This design was run with modified .lib files in place of the original ASAP7 PDK's. Gate delays, capacitances and power were changed (see the excerpt below), so these are not the results of the original ASAP7. The PDK's .lef, .gds and wire RC files are unchanged.

--- src/rtl/timer_device.sv ---
// timer_device: memory-mapped countdown timer (CTRL/PRESET/COUNT) that drives an interrupt line.
// Define TIMER_PRESCALE_EN to make CTRL[15:8] a writable count prescaler.
module timer_device #(
    parameter int unsigned CNT_W = 32
) (
    input  logic        clk,
    input  logic        reset,
    input  logic [1:0]  Addr,
    input  logic        WE,
    input  logic [31:0] DIN,
    output logic [31:0] DOUT,
    output logic        IRQ
);

    localparam logic [1:0] ADDR_CTRL   = 2'd0;
    localparam logic [1:0] ADDR_PRESET = 2'd1;
    localparam logic [1:0] ADDR_COUNT  = 2'd2;

    localparam logic [1:0] IDLE = 2'd0;
    localparam logic [1:0] LOAD = 2'd1;
    localparam logic [1:0] CNT  = 2'd2;
    localparam logic [1:0] INT  = 2'd3;

    localparam logic [1:0] MODE_AUTO = 2'b01;

    logic [1:0]       state;
    logic             enable;
    logic [1:0]       mode;
    logic             im;
    logic             pending;
    logic [CNT_W-1:0] preset;
    logic [CNT_W-1:0] count;
    logic [7:0]       prescale;
    logic             tick;
    logic             ctrlWr;
    logic             presetWr;

    assign ctrlWr   = WE && (Addr == ADDR_CTRL);
    assign presetWr = WE && (Addr == ADDR_PRESET);

`ifdef TIMER_PRESCALE_EN
    logic [7:0] psCnt;

    // Prescale counter only advances while counting; LOAD and CTRL writes restart it.
    always_ff @(posedge clk) begin
        if (!reset) begin
            prescale <= '0;
            psCnt    <= '0;
        end else begin
            if (ctrlWr) begin
                prescale <= DIN[15:8];
            end
            if (ctrlWr || (state != CNT) || tick) begin
                psCnt <= '0;
            end else begin
                psCnt <= psCnt + 8'd1;
            end
        end
    end

    assign tick = (psCnt == prescale);
`else
    assign prescale = '0;
    assign tick     = 1'b1;
`endif

    always_ff @(posedge clk) begin
        if (!reset) begin
            state   <= IDLE;
            enable  <= 1'b0;
            mode    <= '0;
            im      <= 1'b0;
            pending <= 1'b0;
            preset  <= '0;
            count   <= '0;
        end else begin
            // A CTRL write overrides whatever the state machine would do this edge.
            if (ctrlWr) begin
                enable  <= DIN[0];
                mode    <= DIN[2:1];
                im      <= DIN[3];
                pending <= 1'b0;
                state   <= IDLE;
            end else begin
                case (state)
                    IDLE: begin
                        if (enable) begin
                            state <= LOAD;
                        end
                    end
                    LOAD: begin
                        count   <= preset;
                        pending <= 1'b0;
                        state   <= CNT;
                    end
                    CNT: begin
                        if (tick) begin
                            if (!enable) begin
                                state <= IDLE;
                            end else if (count <= CNT_W'(1)) begin
                                count <= '0;
                                state <= INT;
                            end else begin
                                count <= count - CNT_W'(1);
                            end
                        end
                    end
                    default: begin
                        pending <= 1'b1;
                        if (mode == MODE_AUTO) begin
                            state <= LOAD;
                        end else begin
                            enable <= 1'b0;
                            state  <= IDLE;
                        end
                    end
                endcase
            end

            if (presetWr) begin
                preset <= DIN[CNT_W-1:0];
            end
        end
    end

    always_comb begin
        DOUT = '0;
        case (Addr)
            ADDR_CTRL:   DOUT = {16'h0000, prescale, 4'h0, im, mode, enable};
            ADDR_PRESET: DOUT[CNT_W-1:0] = preset;
            ADDR_COUNT:  DOUT[CNT_W-1:0] = count;
            default:     DOUT = '0;
        endcase
    end

    assign IRQ = im & pending;

endmodule

--- config.mk ---
export PLATFORM = asap7
export DESIGN_NAME = timer_device
export DESIGN_NICKNAME = d
export VERILOG_FILES = /design/src/rtl/timer_device.sv
export SDC_FILE = /design/constraint.sdc
export NUM_CORES = 1
export LEC_CHECK = 0
export ABC_AREA = 1
export ABC_CLOCK_PERIOD_IN_PS = 540
export BUFFER_PORTS_ARGS = -buffer_cell BUFx2_ASAP7_75t_R
export CORE_MARGIN = 1.2
export CORE_UTILIZATION = 55
export CORNER = TC
export CTS_CLUSTER_DIAMETER = 20
export DETAILED_ROUTE_END_ITERATION = 6
export PLACE_DENSITY = 0.88
export SLEW_MARGIN = 30
export SYNTH_ARGS = -nofsm -noshare
export SYNTH_HDL_FRONTEND = slang
export SYNTH_SLANG_ARGS = --single-unit
export TC_NLDM_LIB_FILES = /design/modified/asap7sc7p5t_AO_RVT_TT_nldm_211120.lib /design/modified/asap7sc7p5t_INVBUF_RVT_TT_nldm_220122.lib /design/modified/asap7sc7p5t_OA_RVT_TT_nldm_211120.lib /design/modified/asap7sc7p5t_SIMPLE_RVT_TT_nldm_211120.lib /design/modified/asap7sc7p5t_SEQ_RVT_TT_nldm_220123.lib
--- constraint.sdc ---
# times in ps, capacitances in fF
create_clock -name clk -period 540 [get_ports clk]
set_input_delay 27 -clock clk [delete_from_list [all_inputs] [get_ports clk]]
set_output_delay 27 -clock clk [all_outputs]
set_load 5 [all_outputs]
--- asap7_excerpts/config.mk ---
# Some lines of asap7/config.mk
# The design's config.mk overrides what is set with ?=.
export DONT_USE_CELLS          = *x1p*_ASAP7* *xp*_ASAP7*
export DONT_USE_CELLS          += SDF* ICG*
export PLACE_DENSITY ?= 0.60
export MIN_ROUTING_LAYER       ?= M2
export MIN_CLK_ROUTING_LAYER   ?= M4
export MAX_ROUTING_LAYER       ?= M7
--- asap7_excerpts/tech.lef ---
# Some lines of asap7/lef/asap7_tech_1x_201209.lef
LAYER M2
  TYPE ROUTING ;
  DIRECTION HORIZONTAL ;
  WIDTH 0.018 ;
  PITCH 0.045 0.036 ;
END M2
LAYER M3
  TYPE ROUTING ;
  DIRECTION VERTICAL ;
  PITCH 0.036 ;
  WIDTH 0.018 ;
END M3
LAYER M4
  TYPE ROUTING ;
  DIRECTION HORIZONTAL ;
  PITCH 0.048 ;
  WIDTH 0.024 ;
END M4
LAYER M5
  TYPE ROUTING ;
  DIRECTION VERTICAL ;
  PITCH 0.048 ;
  WIDTH 0.024 ;
END M5
LAYER M6
  TYPE ROUTING ;
  DIRECTION HORIZONTAL ;
  PITCH 0.064 ;
  WIDTH 0.032 ;
END M6
LAYER M7
  TYPE ROUTING ;
  DIRECTION VERTICAL ;
  PITCH 0.064 ;
  WIDTH 0.032 ;
  TYPE ROUTING ;
  DIRECTION VERTICAL ;
END M7
# Some lines of asap7/lef/asap7sc7p5t_28_R_1x_220121a.lef
SITE asap7sc7p5t
  CLASS CORE ;
  SIZE 0.054 BY 0.270 ;
END asap7sc7p5t
--- asap7_excerpts/setRC.tcl ---
# Some lines of asap7/setRC.tcl
# kohm/um and fF/um, for estimates until the routed wires are extracted.
set_layer_rc -layer M2 -resistance 4.62311E-02 -capacitance 1.84542E-01
set_layer_rc -layer M3 -resistance 3.63251E-02 -capacitance 1.53955E-01
set_layer_rc -layer M4 -resistance 2.03083E-02 -capacitance 1.89434E-01
set_layer_rc -layer M5 -resistance 1.93005E-02 -capacitance 1.71593E-01
set_layer_rc -layer M6 -resistance 1.18619E-02 -capacitance 1.76146E-01
set_layer_rc -layer M7 -resistance 1.25311E-02 -capacitance 1.47030E-01
set_wire_rc -signal -resistance 3.23151E-02 -capacitance 1.73323E-01
set_wire_rc -clock -resistance 5.13971E-02 -capacitance 1.44549E-01
--- asap7_excerpts/modified/cells.lib ---
/* Modified .lib (not the original ASAP7 values) */
/* Excerpt of the modified library that the flow read. It holds, for a selection of cell families,
   the type with the most total area after synthesis (run 1). It also covers part of the worst setup
   path after synthesis (run 1). Delay tables are given for some arcs of that path, cut to the rows
   and columns near its slews and loads. Further tables are examples, with their first few index
   points only. Units and nominal conditions, the same in each file, are given once. Other cells,
   attributes and tables are omitted. */
/* /design/modified/asap7sc7p5t_AO_RVT_TT_nldm_211120.lib (modified) */
library (asap7sc7p5t_AO_RVT_TT_nldm_211120) {
  delay_model : table_lookup;
  capacitive_load_unit (1,ff);
  leakage_power_unit : "1pW";
  time_unit : "1ps";
  voltage_unit : "1V";
  nom_voltage : 0.7;
  lu_table_template (delay_template_7x7_x1) {
    variable_1 : input_net_transition;
    variable_2 : total_output_net_capacitance;
  }
  cell (AOI21x1_ASAP7_75t_R) {
    area : 0.11664;
    leakage_power () {
      value : 132.037;
    }
    pin (Y) {
      direction : output;
      function : "(!A1 * !B) + (!A2 * !B)";
      timing () {
        related_pin : "A2";
        timing_sense : negative_unate;
        timing_type : combinational;
        cell_rise (delay_template_7x7_x1) {
          index_1 ("10, 20, 40");
          index_2 ("0.36, 0.72, 1.44");
          values ( \
            "11.0214, 12.5547, 15.6478", \
            "13.4666, 15.2456, 18.5433", \
            "16.9282, 19.0905, 23.0646" \
          );
        }
      }
    }
    pin (A1) {
      direction : input;
      capacitance : 1.49078;
      rise_capacitance : 1.47243;
      fall_capacitance : 1.49078;
    }
    pin (A2) {
      direction : input;
      capacitance : 1.29081;
      rise_capacitance : 1.29081;
      fall_capacitance : 1.2897;
    }
    pin (B) {
      direction : input;
      capacitance : 1.52006;
      rise_capacitance : 1.52006;
      fall_capacitance : 1.51742;
    }
  }
}
/* /design/modified/asap7sc7p5t_INVBUF_RVT_TT_nldm_220122.lib (modified) */
library (asap7sc7p5t_INVBUF_RVT_TT_nldm_211120) {
  lu_table_template (delay_template_7x7_x1) {
    variable_1 : input_net_transition;
    variable_2 : total_output_net_capacitance;
  }
  cell (BUFx2_ASAP7_75t_R) {
    area : 0.0729;
    leakage_power () {
      value : 171.897;
    }
    pin (Y) {
      direction : output;
      function : "A";
      timing () {
        related_pin : "A";
        timing_sense : positive_unate;
        timing_type : combinational;
        cell_rise (delay_template_7x7_x1) {
          index_1 ("5, 10");
          index_2 ("1.44, 2.88, 5.76");
          values ( \
            "19.71, 23.5689, 30.5227", \
            "21.7789, 25.5568, 32.638" \
          );
        }
      }
    }
    pin (A) {
      direction : input;
      capacitance : 0.667849;
      rise_capacitance : 0.667849;
      fall_capacitance : 0.667787;
    }
  }
  cell (INVx1_ASAP7_75t_R) {
    area : 0.04374;
    leakage_power () {
      value : 48.0893;
    }
    pin (Y) {
      direction : output;
      function : "!A";
      timing () {
        related_pin : "A";
        timing_sense : negative_unate;
        timing_type : combinational;
        cell_rise (delay_template_7x7_x1) {
          index_1 ("5, 10");
          index_2 ("0.72, 1.44, 2.88");
          values ( \
            "7.94322, 11.3174, 17.9118", \
            "10.0043, 13.3583, 19.9098" \
          );
        }
      }
    }
    pin (A) {
      direction : input;
      capacitance : 0.725316;
      rise_capacitance : 0.725316;
      fall_capacitance : 0.724987;
    }
  }
}
/* /design/modified/asap7sc7p5t_OA_RVT_TT_nldm_211120.lib (modified) */
library (asap7sc7p5t_OA_RVT_TT_nldm_211120) {
  lu_table_template (delay_template_7x7_x1) {
    variable_1 : input_net_transition;
    variable_2 : total_output_net_capacitance;
  }
  power_lut_template (power_template_7x7_x1) {
    variable_1 : input_transition_time;
    variable_2 : total_output_net_capacitance;
  }
  cell (OA21x2_ASAP7_75t_R) {
    area : 0.10206;
    leakage_power () {
      value : 172.487;
    }
    pin (Y) {
      direction : output;
      function : "(A1 * B) + (A2 * B)";
      timing () {
        related_pin : "A1";
        timing_sense : positive_unate;
        timing_type : combinational;
        cell_rise (delay_template_7x7_x1) {
          index_1 ("5, 10");
          index_2 ("1.44, 2.88");
          values ( \
            "35.1283, 41.2702", \
            "37.6612, 43.7989" \
          );
        }
      }
      internal_power () {
        related_pin : "B";
        when : "(!A1 * A2)";
        rise_power (power_template_7x7_x1) {
          index_1 ("5, 10");
          index_2 ("1.44, 2.88");
          values ( \
            "0.176781, 0.185324", \
            "0.173012, 0.181298" \
          );
        }
      }
    }
    pin (A1) {
      direction : input;
      capacitance : 0.665621;
      rise_capacitance : 0.656574;
      fall_capacitance : 0.665621;
    }
    pin (A2) {
      direction : input;
      capacitance : 0.701869;
      rise_capacitance : 0.700709;
      fall_capacitance : 0.701869;
    }
    pin (B) {
      direction : input;
      capacitance : 0.687185;
      rise_capacitance : 0.687185;
      fall_capacitance : 0.678133;
    }
  }
}
/* /design/modified/asap7sc7p5t_SIMPLE_RVT_TT_nldm_211120.lib (modified) */
library (asap7sc7p5t_SIMPLE_RVT_TT_nldm_211120) {
  lu_table_template (delay_template_7x7_x1) {
    variable_1 : input_net_transition;
    variable_2 : total_output_net_capacitance;
  }
  power_lut_template (power_template_7x7_x1) {
    variable_1 : input_transition_time;
    variable_2 : total_output_net_capacitance;
  }
  cell (AND3x1_ASAP7_75t_R) {
    area : 0.08748;
    leakage_power () {
      value : 123.935;
    }
    pin (Y) {
      direction : output;
      function : "(A * B * C)";
      timing () {
        related_pin : "A";
        timing_sense : positive_unate;
        timing_type : combinational;
        cell_rise (delay_template_7x7_x1) {
          index_1 ("5, 10");
          index_2 ("0.72, 1.44");
          values ( \
            "30.8835, 36.2167", \
            "32.7106, 38.1105" \
          );
        }
      }
    }
    pin (A) {
      direction : input;
      capacitance : 0.642833;
      rise_capacitance : 0.642121;
      fall_capacitance : 0.642833;
    }
    pin (B) {
      direction : input;
      capacitance : 0.602786;
      rise_capacitance : 0.602786;
      fall_capacitance : 0.5898;
    }
    pin (C) {
      direction : input;
      capacitance : 0.601996;
      rise_capacitance : 0.601996;
      fall_capacitance : 0.587812;
    }
  }
  cell (NAND2x1_ASAP7_75t_R) {
    area : 0.08748;
    leakage_power () {
      value : 120.431;
    }
    pin (Y) {
      direction : output;
      function : "(!A) + (!B)";
      timing () {
        related_pin : "A";
        timing_sense : negative_unate;
        timing_type : combinational;
        cell_rise (delay_template_7x7_x1) {
          index_1 ("40, 80");
          index_2 ("1.44, 2.88");
          values ( \
            "27.8523, 35.3597", \
            "38.3323, 48.3473" \
          );
        }
      }
      internal_power () {
        related_pin : "B";
        rise_power (power_template_7x7_x1) {
          index_1 ("5, 10, 20");
          index_2 ("0.72, 1.44");
          values ( \
            "0.317988, 0.330637", \
            "0.305478, 0.315388", \
            "0.293102, 0.300643" \
          );
        }
      }
    }
    pin (A) {
      direction : input;
      capacitance : 1.0892;
      rise_capacitance : 1.0892;
      fall_capacitance : 1.04937;
    }
    pin (B) {
      direction : input;
      capacitance : 1.08936;
      rise_capacitance : 1.08773;
      fall_capacitance : 1.08936;
    }
  }
  cell (NAND2x2_ASAP7_75t_R) {
    area : 0.1458;
    pin (Y) {
      direction : output;
      function : "(!A) + (!B)";
      timing () {
        related_pin : "A";
        timing_sense : negative_unate;
        timing_type : combinational;
        cell_rise (delay_template_7x7_x1) {
          index_1 ("20, 40, 80");
          index_2 ("2.88, 5.76, 11.52");
          values ( \
            "20.559, 26.9895, 39.6523", \
            "27.8117, 35.2947, 48.0907", \
            "38.1494, 48.2309, 64.149" \
          );
        }
      }
    }
    pin (A) {
      direction : input;
      capacitance : 2.11425;
      rise_capacitance : 2.11425;
      fall_capacitance : 2.03229;
    }
    pin (B) {
      direction : input;
      capacitance : 2.24347;
      rise_capacitance : 2.24195;
      fall_capacitance : 2.24347;
    }
  }
  cell (NAND3x1_ASAP7_75t_R) {
    area : 0.16038;
    pin (Y) {
      direction : output;
      function : "(!A) + (!B) + (!C)";
      timing () {
        related_pin : "B";
        timing_sense : negative_unate;
        timing_type : combinational;
        cell_fall (delay_template_7x7_x1) {
          index_1 ("10, 20, 40");
          index_2 ("0.72, 1.44, 2.88");
          values ( \
            "10.7816, 13.0667, 17.5311", \
            "12.8592, 15.5032, 20.2617", \
            "15.7328, 19.0389, 24.612" \
          );
        }
      }
    }
    pin (A) {
      direction : input;
      capacitance : 1.42294;
      rise_capacitance : 1.42174;
      fall_capacitance : 1.42294;
    }
    pin (B) {
      direction : input;
      capacitance : 1.38636;
      rise_capacitance : 1.38636;
      fall_capacitance : 1.32789;
    }
    pin (C) {
      direction : input;
      capacitance : 1.3288;
      rise_capacitance : 1.3288;
      fall_capacitance : 1.2648;
    }
  }
  cell (NOR2x1_ASAP7_75t_R) {
    area : 0.08748;
    leakage_power () {
      value : 121.453;
    }
    pin (Y) {
      direction : output;
      function : "(!A * !B)";
    }
    pin (A) {
      direction : input;
      capacitance : 0.951292;
      rise_capacitance : 0.915556;
      fall_capacitance : 0.951292;
    }
    pin (B) {
      direction : input;
      capacitance : 0.966321;
      rise_capacitance : 0.966321;
      fall_capacitance : 0.963974;
    }
  }
  cell (NOR2x2_ASAP7_75t_R) {
    area : 0.1458;
    pin (Y) {
      direction : output;
      function : "(!A * !B)";
      timing () {
        related_pin : "B";
        timing_sense : negative_unate;
        timing_type : combinational;
        cell_fall (delay_template_7x7_x1) {
          index_1 ("40, 80, 160");
          index_2 ("2.88, 5.76, 11.52");
          values ( \
            "26.4536, 35.2994, 49.0541", \
            "35.0334, 47.2803, 65.509", \
            "46.9694, 63.6418, 88.7021" \
          );
        }
      }
    }
    pin (A) {
      direction : input;
      capacitance : 1.83425;
      rise_capacitance : 1.76951;
      fall_capacitance : 1.83425;
    }
    pin (B) {
      direction : input;
      capacitance : 1.94829;
      rise_capacitance : 1.94829;
      fall_capacitance : 1.94134;
    }
  }
  cell (OR2x2_ASAP7_75t_R) {
    area : 0.08748;
    pin (Y) {
      direction : output;
      function : "(A) + (B)";
      timing () {
        related_pin : "B";
        timing_sense : positive_unate;
        timing_type : combinational;
        cell_rise (delay_template_7x7_x1) {
          index_1 ("20, 40, 80");
          index_2 ("1.44, 2.88");
          values ( \
            "26.6015, 30.5056", \
            "33.068, 37.0555", \
            "41.9188, 46.0588" \
          );
        }
      }
    }
    pin (A) {
      direction : input;
      capacitance : 0.623262;
      rise_capacitance : 0.609413;
      fall_capacitance : 0.623262;
    }
    pin (B) {
      direction : input;
      capacitance : 0.64054;
      rise_capacitance : 0.64054;
      fall_capacitance : 0.639058;
    }
  }
  cell (OR3x1_ASAP7_75t_R) {
    area : 0.08748;
    leakage_power () {
      value : 149.168;
    }
    pin (Y) {
      direction : output;
      function : "(A) + (B) + (C)";
    }
    pin (A) {
      direction : input;
      capacitance : 0.727556;
      rise_capacitance : 0.727556;
      fall_capacitance : 0.724977;
    }
    pin (B) {
      direction : input;
      capacitance : 0.680266;
      rise_capacitance : 0.666344;
      fall_capacitance : 0.680266;
    }
    pin (C) {
      direction : input;
      capacitance : 0.680618;
      rise_capacitance : 0.665397;
      fall_capacitance : 0.680618;
    }
  }
  cell (XOR2x2_ASAP7_75t_R) {
    area : 0.16038;
    leakage_power () {
      value : 229.723;
    }
    pin (Y) {
      direction : output;
      function : "(A * !B) + (!A * B)";
      timing () {
        related_pin : "A";
        timing_sense : positive_unate;
        timing_type : combinational;
        when : "!B";
        cell_rise (delay_template_7x7_x1) {
          index_1 ("5, 10, 20");
          index_2 ("1.44, 2.88");
          values ( \
            "30.6844, 35.8884", \
            "32.2913, 37.4917", \
            "35.2708, 40.4469" \
          );
        }
      }
    }
    pin (A) {
      direction : input;
      capacitance : 1.2155;
      rise_capacitance : 1.10767;
      fall_capacitance : 1.2155;
    }
    pin (B) {
      direction : input;
      capacitance : 1.28308;
      rise_capacitance : 1.28308;
      fall_capacitance : 1.27292;
    }
  }
}
/* /design/modified/asap7sc7p5t_SEQ_RVT_TT_nldm_220123.lib (modified) */
library (asap7sc7p5t_SEQ_RVT_TT_nldm_220123) {
  lu_table_template (delay_template_7x7) {
    variable_1 : input_net_transition;
    variable_2 : total_output_net_capacitance;
  }
  power_lut_template (passive_power_template_7x1) {
    variable_1 : input_transition_time;
  }
  cell (DFFHQNx1_ASAP7_75t_R) {
    area : 0.2916;
    leakage_power () {
      value : 255.008;
    }
    pin (QN) {
      direction : output;
      function : "IQN";
      timing () {
        related_pin : "CLK";
        timing_sense : non_unate;
        timing_type : rising_edge;
        cell_fall (delay_template_7x7) {
          index_1 ("5, 10");
          index_2 ("2.88, 5.76, 11.52");
          values ( \
            "83.7018, 101.347, 130.644", \
            "86.17, 103.816, 133.106" \
          );
        }
      }
    }
    pin (CLK) {
      direction : input;
      capacitance : 0.526957;
      rise_capacitance : 0.526658;
      fall_capacitance : 0.526957;
      internal_power () {
        when : "(!D * !QN)";
        fall_power (passive_power_template_7x1) {
          index_1 ("5, 10");
          values ( \
            "0.579575, 0.576109" \
          );
        }
      }
    }
    pin (D) {
      direction : input;
      capacitance : 0.620292;
      rise_capacitance : 0.620292;
      fall_capacitance : 0.616834;
    }
    ff (IQN,IQNN) {
      clocked_on : "CLK";
      next_state : "!D";
    }
  }
}
# results with the modified .lib
## Yosys cells after proc, flatten, opt, wreduce, memory -nomap -nowiden

Index checks and enable logic that the tools add are counted.

| cells by class | value |
|---|---|
| add/subtract/negate cells | 1 |
| $lt $le $gt $ge | 1 |
| equal/unequal tests | 10 |
| muxes and demuxes | 13 |
| bitwise operators | 3 |
| reductions and logical operators | 11 |

Operators by type and width:

| cell | number |
|---|---|
| $pmux 32 s3 | 1 |
| $mux 32 | 2 |
| $pmux 32 s2 | 1 |
| $le 32x1->1 const B | 1 |
| $sub 32x1->32 const B | 1 |
| $eq 2x1->1 const B | 3 |
| $mux 2 | 3 |
| $ne 2x2->1 const B | 3 |
| $pmux 2 s3 | 1 |
| $eq 2x2->1 const B | 2 |
| $logic_not 2->1 | 2 |
| $mux 1 | 4 |
| $reduce_and 2->1 | 2 |
| $reduce_or 2->1 | 2 |
| $ne 3x3->1 const B | 1 |
| $reduce_and 3->1 | 1 |
| $reduce_or 3->1 | 1 |
| $logic_and 1x1->1 | 2 |
| $ne 2x1->1 const B | 1 |
| $not 1->1 | 2 |
| $pmux 1 s2 | 1 |
| $reduce_bool 2->1 | 1 |
| $and 1x1->1 | 1 |

| storage, ports and cells | value |
|---|---|
| register bits after elaboration | 71 |
| bits of input ports | 37 |
| output and inout port bits | 33 |
| word-level logic and storage cells | 46 |

## Longest topological paths before layout

Gate-level depths: netlist (run 1).

| depth | value |
|---|---|
| depth after elaboration | 4 |
| depth in mapped cells | 10 |

## Worst setup path before layout (run 1)

OpenSTA, ideal clock, no wires.

| timing path | value |
|---|---|
| path type | register to register |
| start point | register count[0] |
| end point | register count[30] |
| library setup time | 29.9 ps |
| arrival | 361.5 ps |
| required time | 510.1 ps |
| slack | 148.6 ps |
| cell stages (with the launch flop) | 9 |
| path buffers | 0 |
| clock period less this slack | 391.4 ps |
| cell sequence | DFFHQNx1 NAND2x2 NOR2x2 NAND2x2 NOR2x2 NAND2x1 OR2x2 NAND3x1 AOI21x1 |

| on the way | value |
|---|---|
| cells in the longest elaborated chain, start to end | 4 |
| elaborated cells between the ends (all ways) | 5 |
| those cells by class | add/sub: 1; order compare: 1; mux: 3 |

RTL lines:

| what | RTL line | RTL |
|---|---|---|
| start: declaration | 32 | `logic [CNT_W-1:0] count;` |
| start signal: assignment | 92 | `count <= preset;` |
| start signal: assignment | 104 | `count <= count - CNT_W'(1);` |
| $sub 32x1->32 or $le 32x1->1 (tied branches) | 104, 100 |  |
| $mux 32 (*) | 100 | `end else if (count <= CNT_W'(1)) begin` |
| $mux 32 (*) | 98 | `if (!enable) begin` |
| $pmux 32 s2 (*) | 85 | `case (state)` |

Every way passes the cells marked *; elsewhere a longest branch is shown, timed or not. The select of a mux whose other input is x is not followed.
A chain may end at the register's enable or synchronous reset.

## Worst setup path after layout (run 1)

| timing path | value |
|---|---|
| start point | register state[0] |
| end point | register count[19] |

| on the way | value |
|---|---|
| cells in the longest elaborated chain, start to end | 3 |
| elaborated cells between the ends (all ways) | 6 |
| those cells by class | eq/ne: 3; mux: 1; reduce/logical: 2 |

RTL lines:

| what | RTL line | RTL |
|---|---|---|
| start: declaration | 26 | `logic [1:0] state;` |
| start signal: assignment | 69 | `state <= IDLE;` |
| start signal: assignment | 83 | `state <= IDLE;` |
| start signal: assignment | 88 | `state <= LOAD;` |
| $eq 2x2->1 or $eq 2x1->1 (tied branches) | 85 |  |
| $ne 2x2->1 (no line) or $reduce_bool 2->1 (tied branches) | - |  |
| $reduce_and 3->1 (no line) | - |  |

Parallel ways exist; a longest one is shown, timed or not.

## Use of the excerpt's cells after synthesis (run 1)

Instances and area:

| cell type | number | area of all instances (um^2) |
|---|---|---|
| DFFHQNx1 | 71 | 20.704 |
| NAND2x1 | 108 | 9.448 |
| OA21x2 | 39 | 3.980 |
| AOI21x1 | 33 | 3.849 |
| INVx1 | 80 | 3.499 |
| NOR2x1 | 36 | 3.149 |
| XOR2x2 | 19 | 3.047 |
| NAND3x1 | 11 | 1.764 |
| BUFx2 | 23 | 1.677 |
| NAND2x2 | 7 | 1.021 |
| NOR2x2 | 5 | 0.729 |
| AND3x1 | 6 | 0.525 |
| OR3x1 | 6 | 0.525 |
| OR2x2 | 2 | 0.175 |
| other types (18) | 128 | 14.434 |
| total | 574 | 68.526 |

## Slew, load and delay along the worst setup path after synthesis (run 1)

OpenSTA, ideal clock, no wires.

| launch | value |
|---|---|
| path type | register to register |
| clock arrival at the launching flip-flop | 0.0 ps |

Arc by arc:

| cell type | pins | transitions | slew at the input (ps) | fanout | output load (fF) | cell delay (ps) | arrival at the output (ps) |
|---|---|---|---|---|---|---|---|
| DFFHQNx1 | CLK to QN | rise to fall | 0.0 | 5 | 5.85 | 99.4 | 99.4 |
| NAND2x2 | A to Y | fall to rise | 76.3 | 3 | 3.53 | 39.4 | 138.8 |
| NOR2x2 | A to Y | rise to fall | 41.9 | 5 | 6.38 | 39.6 | 178.3 |
| NAND2x2 | A to Y | fall to rise | 44.2 | 7 | 8.46 | 42.8 | 221.1 |
| NOR2x2 | B to Y | rise to fall | 54.4 | 7 | 8.63 | 47.3 | 268.4 |
| NAND2x1 | A to Y | fall to rise | 54.7 | 2 | 1.73 | 33.4 | 301.8 |
| OR2x2 | B to Y | rise to rise | 35.6 | 1 | 1.39 | 31.5 | 333.3 |
| NAND3x1 | B to Y | rise to fall | 15.0 | 1 | 1.29 | 13.8 | 347.0 |
| AOI21x1 | A2 to Y | fall to rise | 19.1 | 1 | 0.62 | 14.5 | 361.5 |

| at the end point | value |
|---|---|
| arrival | 361.5 ps |
| required time | 510.1 ps |
| slack | 148.6 ps |

# results with the modified .lib
==> results of run 1 <==
[registers in the layout, summed over array words and instances (netlist names)]
register,count
pending,1
state,2
enable,1
mode,2
count,32
im,1
preset,32
[worst min path at each step]
stage / from / endpoint / slack, ps
2_1_floorplan: DIN[3] / im$_SDFFE_PN0P_ / 49
3_3_place_gp: DIN[1] / mode[0]$_SDFFE_PN0P_ / 72
3_5_place_dp: DIN[2] / mode[1]$_SDFFE_PN0P_ / 72
4_1_cts: DIN[3] / im$_SDFFE_PN0P_ / 0.6
5_1_grt: DIN[27] / preset[27]$_SDFFE_PN0P_ / 8
6_report: DIN[30] / preset[30]$_SDFFE_PN0P_ / 14
[critical path: cells and delay by family (launching register included)]
kind                   cells  cell delay [ps]
AO/OA/AOI/OAI              3              118
AND/OR/NAND/NOR            3              117
flip-flops                 1              102
buffers and inverters      2               77
[stage by stage]
step | instance area [um^2] | hold slack (ps)
floorplan | 68.5 | 48.9
detailed placement | 74.2 | 72.3
CTS | 78.3 | 0.629
global placement | 74.1 | 71.7
finish | 78.4 | 13.7
global route | 78.4 | 8.48
[synth_stat cells, types with 5 or more instances]
master | instances | area share
NAND2x2 | 7 | 0.015
NOR2x1 | 36 | 0.046
AO22x1 | 28 | 0.054
AO21x1 | 39 | 0.050
NOR2x2 | 5 | 0.011
BUFx2 | 23 | 0.024
OA211x2 | 33 | 0.056
OA21x2 | 39 | 0.058
AND3x1 | 6 | 0.0077
NAND2x1 | 108 | 0.14
AOI21x1 | 33 | 0.056
OR3x1 | 6 | 0.0077
NAND3x1 | 11 | 0.026
DFFHQNx1 | 71 | 0.30
XOR2x2 | 19 | 0.044
INVx1 | 80 | 0.051
[kinds of logic after synthesis]
kind of cell	share of synthesized area
simple gates	0.262
compound gates	0.292
buf+inv	0.0945
flops	0.302
xor+xnor	0.0494
[layout by cell type (no fill, tap or decap), drive strengths merged, types with 2 or more instances in the layout]
master / synthesis / routed
BUF: 31 / 127
NAND2: 115 / 115
INV: 85 / 87
DFFHQN: 71 / 71
NOR2: 41 / 41
OA21: 39 / 39
AO21: 39 / 39
OA211: 33 / 33
AOI21: 33 / 33
AO22: 28 / 28
XOR2: 20 / 20
NAND3: 11 / 11
AND3: 7 / 7
OR3: 6 / 6
AO221: 4 / 4
OAI21: 2 / 2
NOR3: 2 / 2
OR2: 2 / 2
OR4: 2 / 2
[routing by layer]
layer  GRT usage  wire (um)  share of wire
M7             0          0              0
M6             0          0              0
M5        0.0358         58          0.042
M4        0.0287        133          0.096
M3         0.194        687           0.49
M2         0.209        511           0.37
[layout make-up]
type                       count  area share
clock inverter                 2     0.00205
timing repair buffer         114       0.109
sequential                    71       0.264
tap                           80      0.0298
multi-input combinational    387       0.527
inverter                      85      0.0487
clock buffer                  13      0.0188
[repair_timing]
item,in CTS,in global routing
endpoints found under the hold margin,36,1
hold buffers,34,1
setup buffers,0,0
[power by group through the flow]
stage	clock [mW]	sequential, mW	combinational (mW)
2_1_floorplan	0	0.191	0.219
3_3_place_gp	0	0.193	0.238
3_5_place_dp	0	0.193	0.242
4_1_cts	0.133	0.187	0.249
5_1_grt	0.137	0.187	0.259
6_report	0.132	0.187	0.249
==> run_results.csv, run 1 <==
group,metric,value,unit
logic_synthesis,seq_area_frac_synth,0.302,
hold_path,min_path_cells,3,
detailed_routing,num_vias,5079,
detailed_routing,drtIter0Drc,125,
cells_and_area,nets,705,
timing,drv_slew,0,
worst_setup_path,path_class,"flip-flop to flip-flop",
worst_setup_path,path_max_fanout,32,
place,place_congestion,0.561,
detailed_routing,drc,0,
worst_setup_path,timing.critical_path.mode_cell,"NAND2x2",
die,die_area,184,um^2
pwr,power_frac_comb,0.439,
cells_and_area,area_growth,14.4,%
clock_network,clock-sinks,71,
cells_and_area,regArea,20.7,um^2
logic_synthesis,synth_area,68.5,um^2
worst_setup_path,rr_startpoint,"state[0]$_SDFFE_PP0P_",
timing,tns,0,ps
clock_network,clk_transition_reported_paths,28,ps
die,core_area,120,um^2
logic_synthesis,syn_avg_cell_area,0.119,um^2
worst_setup_path,r2r_cells,8,
timing,rsz0062_at_grt,"false",
die,rows,40,
worst_setup_path,slowest_stage,"DFFHQNx1",
pwr,p_int,0.365,mW
die,start_util,0.573,
clock_network,htreeDepth,3,
die,io_pins,70,
global_routing,grt_pass1_wl,2280,um
pwr,p_sw_frac,0.357,
clock_network,ctsRootBufferMaster,"BUFx4",
detailed_routing,viasPerCell,6.75,
detailed_routing,ant_nets,0,
worst_setup_path,reg2reg_to,"count[19]$_SDFFE_PN0P_",
die,die_w,13.6,um
logic_synthesis,synthCells,574,
global_routing,grt_use_total,0.0960,
logic_synthesis,ys_ff_latch,71,
detailed_routing,wl,1390,um
place,place_inst,702,
timing,fmaxAchievable,2.26,GHz
place,hpwl,987,um
worst_setup_path,cp-startpoint,"state[0]$_SDFFE_PP0P_",
timing,min_period,443,ps
worst_setup_path,endpoint,"count[19]$_SDFFE_PN0P_",
worst_setup_path,crit_arrival,504,ps
pwr,clkPwrFrac,0.232,
place,place_ws,103,ps
detailed_routing,drt_first_pass_iters,4,
timing,tightest_slew,203,ps
worst_setup_path,critPathLaunchType,"flip-flop",
outcome,outcome,"finished clean",
logic_synthesis,synth_ff_type,"DFFHQNx1",
pwr,p_sw,0.203,mW
global_routing,grt_pass1_vias,4894,
timing,slew_headroom,0.365,
clock_network,clockBufferDepth,2,
pwr,pwr-share-seq,0.328,
cells_and_area,drive_gt1_frac,0.363,
pwr,peakVddDrop,3.48,mV
cells_and_area,fin_cells,752,
clock_network,cts_tree,"built",
pwr,p_per_area,7240,nW/um^2
logic_synthesis,synth.net_count,611,
logic_synthesis,async_flop_share,0,
worst_setup_path,worstPathRequired,600,ps
place,io_buffer_count,69,
pwr,p_total,0.568,mW
clock_network,cts_resized,0,
worst_setup_path,r2r_slack,97,ps
timing,skew,5.68,ps
worst_setup_path,slowest_delay,102,ps
cells_and_area,postLayoutCoreUtil,0.656,
hold_path,hold_class,"input port to flip-flop",
timing,min_period_over_period,0.821,
timing,finalHoldViolations,0,
worst_setup_path,cp-end-kind,"flip-flop",
global_routing,grt_max_degree,37,
die,dieHeight,13.6,um
timing,worst_slack,96.6,ps
cells_and_area,antenna_cells,0,
cells_and_area,multi_input_area,41.3,um^2
global_routing,overflow,0,
worst_setup_path,cp_cell_sequence,"INVx2 > NOR2x2 > NAND2x2 > OAI21x1 > NAND2x2 > INVx3 > OA21x2 > AOI21x1",
timing,setup_viol_count_final,0,
flow_run,cap_violations,0,
pwr,power_leakage,79.4,nW
cells_and_area,n_fill_cell,599,
logic_synthesis,synth.distinct_cells,32,
clock_network,cts-buffers-inserted,9,
logic_synthesis,yosysWarningCount,1,
detailed_routing,routed_wire_length_per_instance,1.85,um
clock_network,clock_latency,79,ps
Note: power is estimated with default switching activity, not from simulation.
==> inputs of run 2 (changes only) <==
--- a/config.mk
+++ b/config.mk
@@ -6,7 +6,7 @@
 export NUM_CORES = 1
 export LEC_CHECK = 0
 export ABC_AREA = 1
-export ABC_CLOCK_PERIOD_IN_PS = 540
+export ABC_CLOCK_PERIOD_IN_PS = 416
 export BUFFER_PORTS_ARGS = -buffer_cell BUFx2_ASAP7_75t_R
 export CORE_MARGIN = 1.2
 export CORE_UTILIZATION = 55
==> constraint.sdc (replaced) <==
# times in ps, capacitances in fF
create_clock -name clk -period 416 [get_ports clk]
set_input_delay 20.8 -clock clk [delete_from_list [all_inputs] [get_ports clk]]
set_output_delay 20.8 -clock clk [all_outputs]
set_load 5 [all_outputs]
# results with the modified .lib
==> run 2 against run 1 <==
  * Utilization rose by 0.89 points
  * Fmax increased by 9.8%
  * Cell area up 1.4%
  * Routed wire length rose by 1.1%
  * Cell count is 1.2% higher
  * Sequential power grew 28%
  * Non-clock buffer count rose by 8
  * Register-to-register slack got worse by 84 ps
  * Total power is 35% higher
==> run_results.csv, run 2 (synthesized netlist as in run 1, its figures left out) <==
group,metric,value,unit
die,io_pins,70,
die,die_w,13.6,um
flow_run,cap_violations,0,
clock_network,clk_transition_reported_paths,29,ps
place,io_buffer_count,69,
clock_network,postCtsSetupRepairBufs,0,
die,dieHeight,13.6,um
cells_and_area,layout_commonest_cell,"NAND2x1",
cells_and_area,area_growth,16.0,%
clock_network,cts-buffers-inserted,9,
clock_network,cts_tree,"built",
place,place_congestion,0.574,
detailed_routing,drc,0,
worst_setup_path,cp-startpoint,"count[6]$_SDFFE_PN0P_",
place,place_inst,710,
pwr,p_per_area,9670,nW/um^2
timing,setup_viol_count_final,0,
die,start_util,0.573,
hold_path,hold_class,"input port to flip-flop",
timing,tns,0,ps
clock_network,clock_latency,78,ps
die,rows,40,
detailed_routing,routed_wire_length_per_instance,1.85,um
worst_setup_path,cp-end-kind,"flip-flop",
place,hpwl,990,um
global_routing,grt_pass1_wl,2270,um
cells_and_area,antenna_cells,0,
global_routing,grt_pass1_vias,5113,
worst_setup_path,rr_startpoint,"count[6]$_SDFFE_PN0P_",
outcome,outcome,"finished clean",
cells_and_area,nets,713,
clock_network,ctsRootBufferMaster,"BUFx4",
timing,slew_headroom,0.367,
worst_setup_path,critPathLaunchType,"flip-flop",
clock_network,clock-sinks,71,
clock_network,clockBufferDepth,2,
die,core_area,120,um^2
detailed_routing,drtIter0Drc,82,
global_routing,grt_use_total,0.0953,
cells_and_area,drive_gt1_frac,0.372,
detailed_routing,viasPerCell,6.82,
global_routing,overflow,0,
worst_setup_path,path_class,"flip-flop to flip-flop",
timing,min_period_over_period,0.970,
timing,drv_slew,0,
cells_and_area,reg_top3,"count: 32 flops, preset: 32 flops",
timing,worst_slack,12.3,ps
worst_setup_path,crit_arrival,464,ps
timing,rsz0062_at_grt,"false",
timing,tightest_slew,203,ps
cells_and_area,n_fill_cell,630,
timing,skew,5.09,ps
detailed_routing,ant_nets,0,
pwr,power_leakage,82.3,nW
worst_setup_path,worstPathRequired,476,ps
detailed_routing,num_vias,5193,
die,die_area,184,um^2
cells_and_area,fin_cells,761,
timing,finalHoldViolations,0,
detailed_routing,drt_first_pass_iters,4,
cells_and_area,layout_common_cells,"NAND2x1 (108), BUFx2 (106), INVx1 (79)",
pwr,peakVddDrop,4.36,mV
timing,fmaxAchievable,2.48,GHz
worst_setup_path,path_max_fanout,7,
place,place_ws,12.8,ps
timing,min_period,404,ps
global_routing,grt_max_degree,65,
hold_path,hold_start,"DIN[24]",
detailed_routing,wl,1410,um
cells_and_area,postLayoutCoreUtil,0.665,
pwr,p_total,0.769,mW
clock_network,htreeDepth,3,
## run 2: cell count changes in the layout (fill, tap and decap cells not counted)
| cell | change |
|---|---|
| BUFx10 | +1 |
| BUFx3 | +7 |
| BUFx6f | +1 |
| BUFx8 | +1 |
| INVx3 | -1 |
## run 2: layout make-up
cell class,count,area (um^2),share of cell area
well taps,80,2.33,0.0294
multi-input cells,387,41.3,0.520
clock buffers,15,1.85,0.0233
repair buffers,122,9.33,0.117
inverters,85,3.83,0.0482
flip-flops and latches,71,20.7,0.261
clock inverters,1,0.0729,0.000917
## run 2: final timing paths
| kind | endpoint | slack (ps) | cells after the start |
|---|---|---|---|
| hold / removal | preset[24]$_SDFFE_PN0P_ | 9 | 3 |
| hold reg to reg | count[31]$_SDFFE_PN0P_ | 100 | 3 |
| setup reg to reg | count[30]$_SDFFE_PN0P_ | 12 | 8 |
| setup / recovery | count[30]$_SDFFE_PN0P_ | 12 | 8 |
## run 2: per-stage QoR
| step | cell area (um^2) | hold slack, ps |
|---|---|---|
| floorplan | 68.5 | 42.7 |
| finish | 79.5 | 8.99 |
| CTS | 79.5 | 5.96 |
| global placement | 75.0 | 65.2 |
| detailed placement | 75.0 | 65.4 |
| global route | 79.5 | 2.64 |
## run 2: critical path, cell delays in order, from the launching register on
cell	delay, ps
DFFHQNx1	95
NAND2x1	38
NOR2x1	45
NAND2x2	46
NOR2x2	55
NAND2x1	39
OR2x2	34
NAND3x1	15
AOI21x1	17
## run 2: per-layer routing
metal  vias up  GRT usage  wire length (um)
M1        2093          -                 -
M2        2749      0.199               509
M3         288      0.198               704
M4          63     0.0257               122
M5           0     0.0412                68
M6           0          0                 0
M7           -          0                 0
## run 2: repair_timing
item                                   CTS  global route
endpoints found under the hold margin   36             0
hold buffers                            35             0
gates resized for setup                  0             1
setup endpoints to repair                0            22
## run 2: power by group
part	internal, mW	total [mW]	switching (mW)
Combinational	0.163	0.333	0.170
Clock	0.118	0.196	0.0786
Sequential	0.223	0.240	0.0168
==> inputs of run 3 (changes only) <==
--- a/config.mk
+++ b/config.mk
@@ -11,6 +11,7 @@
 export CORE_MARGIN = 1.2
 export CORE_UTILIZATION = 55
 export CORNER = TC
+export CTS_BUF_LIST = BUFx2_ASAP7_75t_R BUFx4_ASAP7_75t_R BUFx8_ASAP7_75t_R
 export CTS_CLUSTER_DIAMETER = 20
 export DETAILED_ROUTE_END_ITERATION = 6
 export PLACE_DENSITY = 0.88
==> constraint.sdc (replaced) <==
# times in ps, capacitances in fF
create_clock -name clk -period 416 [get_ports clk]
set_input_delay 83.2 -clock clk [delete_from_list [all_inputs] [get_ports clk]]
set_output_delay 83.2 -clock clk [all_outputs]
set_load 5 [all_outputs]
# results with the modified .lib
==> run 3 against run 2 <==
  * Cell area fell by 3.0%
  * Critical endpoint unchanged
  * Sequential power hardly changed
  * Critical path depth unchanged
  * Largest cell class unchanged
  * Total power is 4.8% lower
  * Non-clock buffer count down 33
  * Sequential share of layout area is 0.82 points higher
  * Flip-flop and latch count unchanged
==> run_results.csv, run 3 (synthesized netlist as in run 1, its figures left out) <==
group,metric,value,unit
outcome,outcome,"finished clean",
clock_network,cts_tree,"built",
timing,drv_slew,0,
clock_network,postCtsHoldBufs,0,
timing,tns,0,ps
global_routing,grt_max_degree,65,
cells_and_area,reg_top3,"count: 32 flops, preset: 32 flops",
cells_and_area,nets,680,
timing,fmaxAchievable,2.48,GHz
clock_network,clockBufferDepth,2,
detailed_routing,drt_first_pass_iters,4,
worst_setup_path,critPathLaunchType,"flip-flop",
detailed_routing,viasPerCell,7.10,
timing,min_period,404,ps
cells_and_area,postLayoutCoreUtil,0.645,
detailed_routing,wl,1390,um
detailed_routing,drc,0,
worst_setup_path,path_class,"flip-flop to flip-flop",
timing,skew,5.79,ps
place,io_buffer_count,69,
cells_and_area,layout_common_cells,"NAND2x1 (108), INVx1 (79), DFFHQNx1 (70)",
worst_setup_path,reg2reg_to,"count[30]$_SDFFE_PN0P_",
pwr,peakVddDrop,4.16,mV
detailed_routing,routed_wire_length_per_instance,1.91,um
die,dieHeight,13.6,um
worst_setup_path,r2r_slack,12,ps
die,die_area,184,um^2
detailed_routing,ant_nets,0,
clock_network,cts_resized,0,
cells_and_area,area_growth,12.5,%
detailed_routing,num_vias,5172,
die,start_util,0.573,
die,core_area,120,um^2
worst_setup_path,r2r_cells,8,
clock_network,ctsRootBufferMaster,"BUFx4",
hold_path,min_path_cells,2,
pwr,p_int,0.464,mW
timing,finalHoldViolations,0,
worst_setup_path,cp-end-kind,"flip-flop",
pwr,power_frac_comb,0.445,
timing,slew_headroom,0.378,
global_routing,grt_use_total,0.0932,
pwr,pwr-share-seq,0.327,
pwr,p_per_area,9490,nW/um^2
timing,tightest_slew,199,ps
hold_path,hold_class,"input port to flip-flop",
place,hpwl,1010,um
hold_path,hold_start,"DIN[1]",
cells_and_area,drive_gt1_frac,0.341,
clock_network,clock-sinks,71,
pwr,power_leakage,80.1,nW
die,die_w,13.6,um
timing,rsz0062_at_grt,"false",
timing,setup_viol_count_final,0,
detailed_routing,drtIter0Drc,112,
flow_run,cap_violations,0,
clock_network,cts-buffers-inserted,9,
place,place_congestion,0.551,
global_routing,overflow,0,
die,io_pins,70,
clock_network,htreeDepth,3,
pwr,p_sw,0.268,mW
timing,whs,39.5,ps
hold_path,whs_endpoint,"mode[0]$_SDFFE_PN0P_",
die,rows,40,
pwr,clkPwrFrac,0.228,
worst_setup_path,rr_startpoint,"count[6]$_SDFFE_PN0P_",
global_routing,grt_pass1_wl,2240,um
place,place_ws,12.6,ps
cells_and_area,layout_commonest_cell,"NAND2x1",
timing,worst_slack,12.4,ps
clock_network,clk_transition_reported_paths,29,ps
worst_setup_path,crit_arrival,464,ps
worst_setup_path,worstPathRequired,476,ps
global_routing,grt_pass1_vias,4957,
pwr,p_sw_frac,0.366,
cells_and_area,antenna_cells,0,
worst_setup_path,path_max_fanout,7,
timing,min_period_over_period,0.970,
clock_network,postCtsSetupRepairBufs,0,
clock_network,clock_latency,79,ps
run 3: changes by cell type in the layout (fill, tap and decap cells not counted), sizes merged:
cell | before | now
BUF | 137 | 100
INV | 86 | 90
run 3: cell type report:
cell class / count / area (um^2)
fillers: 595 / 42.4
clock inverters: 5 / 0.379
well taps: 80 / 2.33
inverters: 85 / 3.82
flip-flops and latches: 71 / 20.7
clock buffers: 11 / 1.27
multi-input cells: 387 / 41.3
repair buffers: 89 / 7.25
run 3: critical path: stages (launching register included):
cell and delay (ps):
DFFHQNx1 95, NAND2x1 37, NOR2x1 44, NAND2x2 45, NOR2x2 56, NAND2x1 39
OR2x2 34, NAND3x1 14, AOI21x1 17
run 3: power by group through the flow:
stage          combinational [mW]  clock, mW  sequential [mW]
2_1_floorplan               0.284          0            0.249
5_1_grt                     0.337      0.173            0.240
6_report                    0.326      0.167            0.239
4_1_cts                     0.325      0.167            0.239
3_5_place_dp                0.323          0            0.248
3_3_place_gp                0.319          0            0.247
run 3: worst max path at each step:
| stage | from | to | slack, ps | cells past startpoint |
|---|---|---|---|---|
| after floorplan | count[0]$_SDFFE_PN0P_ | count[30]$_SDFFE_PN0P_ | 25 | 8 |
| after global placement | Addr[1] | count[27]$_SDFFE_PN0P_ | 20 | 8 |
| after detailed placement | Addr[1] | count[17]$_SDFFE_PN0P_ | 13 | 8 |
| after CTS | count[7]$_SDFFE_PN0P_ | count[30]$_SDFFE_PN0P_ | 13 | 8 |
| after global routing | state[0]$_SDFFE_PP0P_ | count[15]$_SDFFE_PN0P_ | 2 | 8 |
| final | count[6]$_SDFFE_PN0P_ | count[30]$_SDFFE_PN0P_ | 12 | 8 |
run 3: metal layers:
metal | routed length [um] | track usage | up-vias
M7 | 0 | 0 | -
M6 | 0 | 0 | 0
M5 | 63 | 0.0392 | 0
M4 | 131 | 0.0250 | 70
M3 | 707 | 0.196 | 307
M2 | 490 | 0.193 | 2768
M1 | - | - | 2027
run 3: stage by stage:
step,total power [mW],cell area (um^2),instances
5_1_grt,0.750,77.1,728
3_5_place_dp,0.571,75.5,712
3_3_place_gp,0.567,75.5,712
6_report,0.732,77.1,728
2_1_floorplan,0.533,68.5,574
4_1_cts,0.731,77.1,728
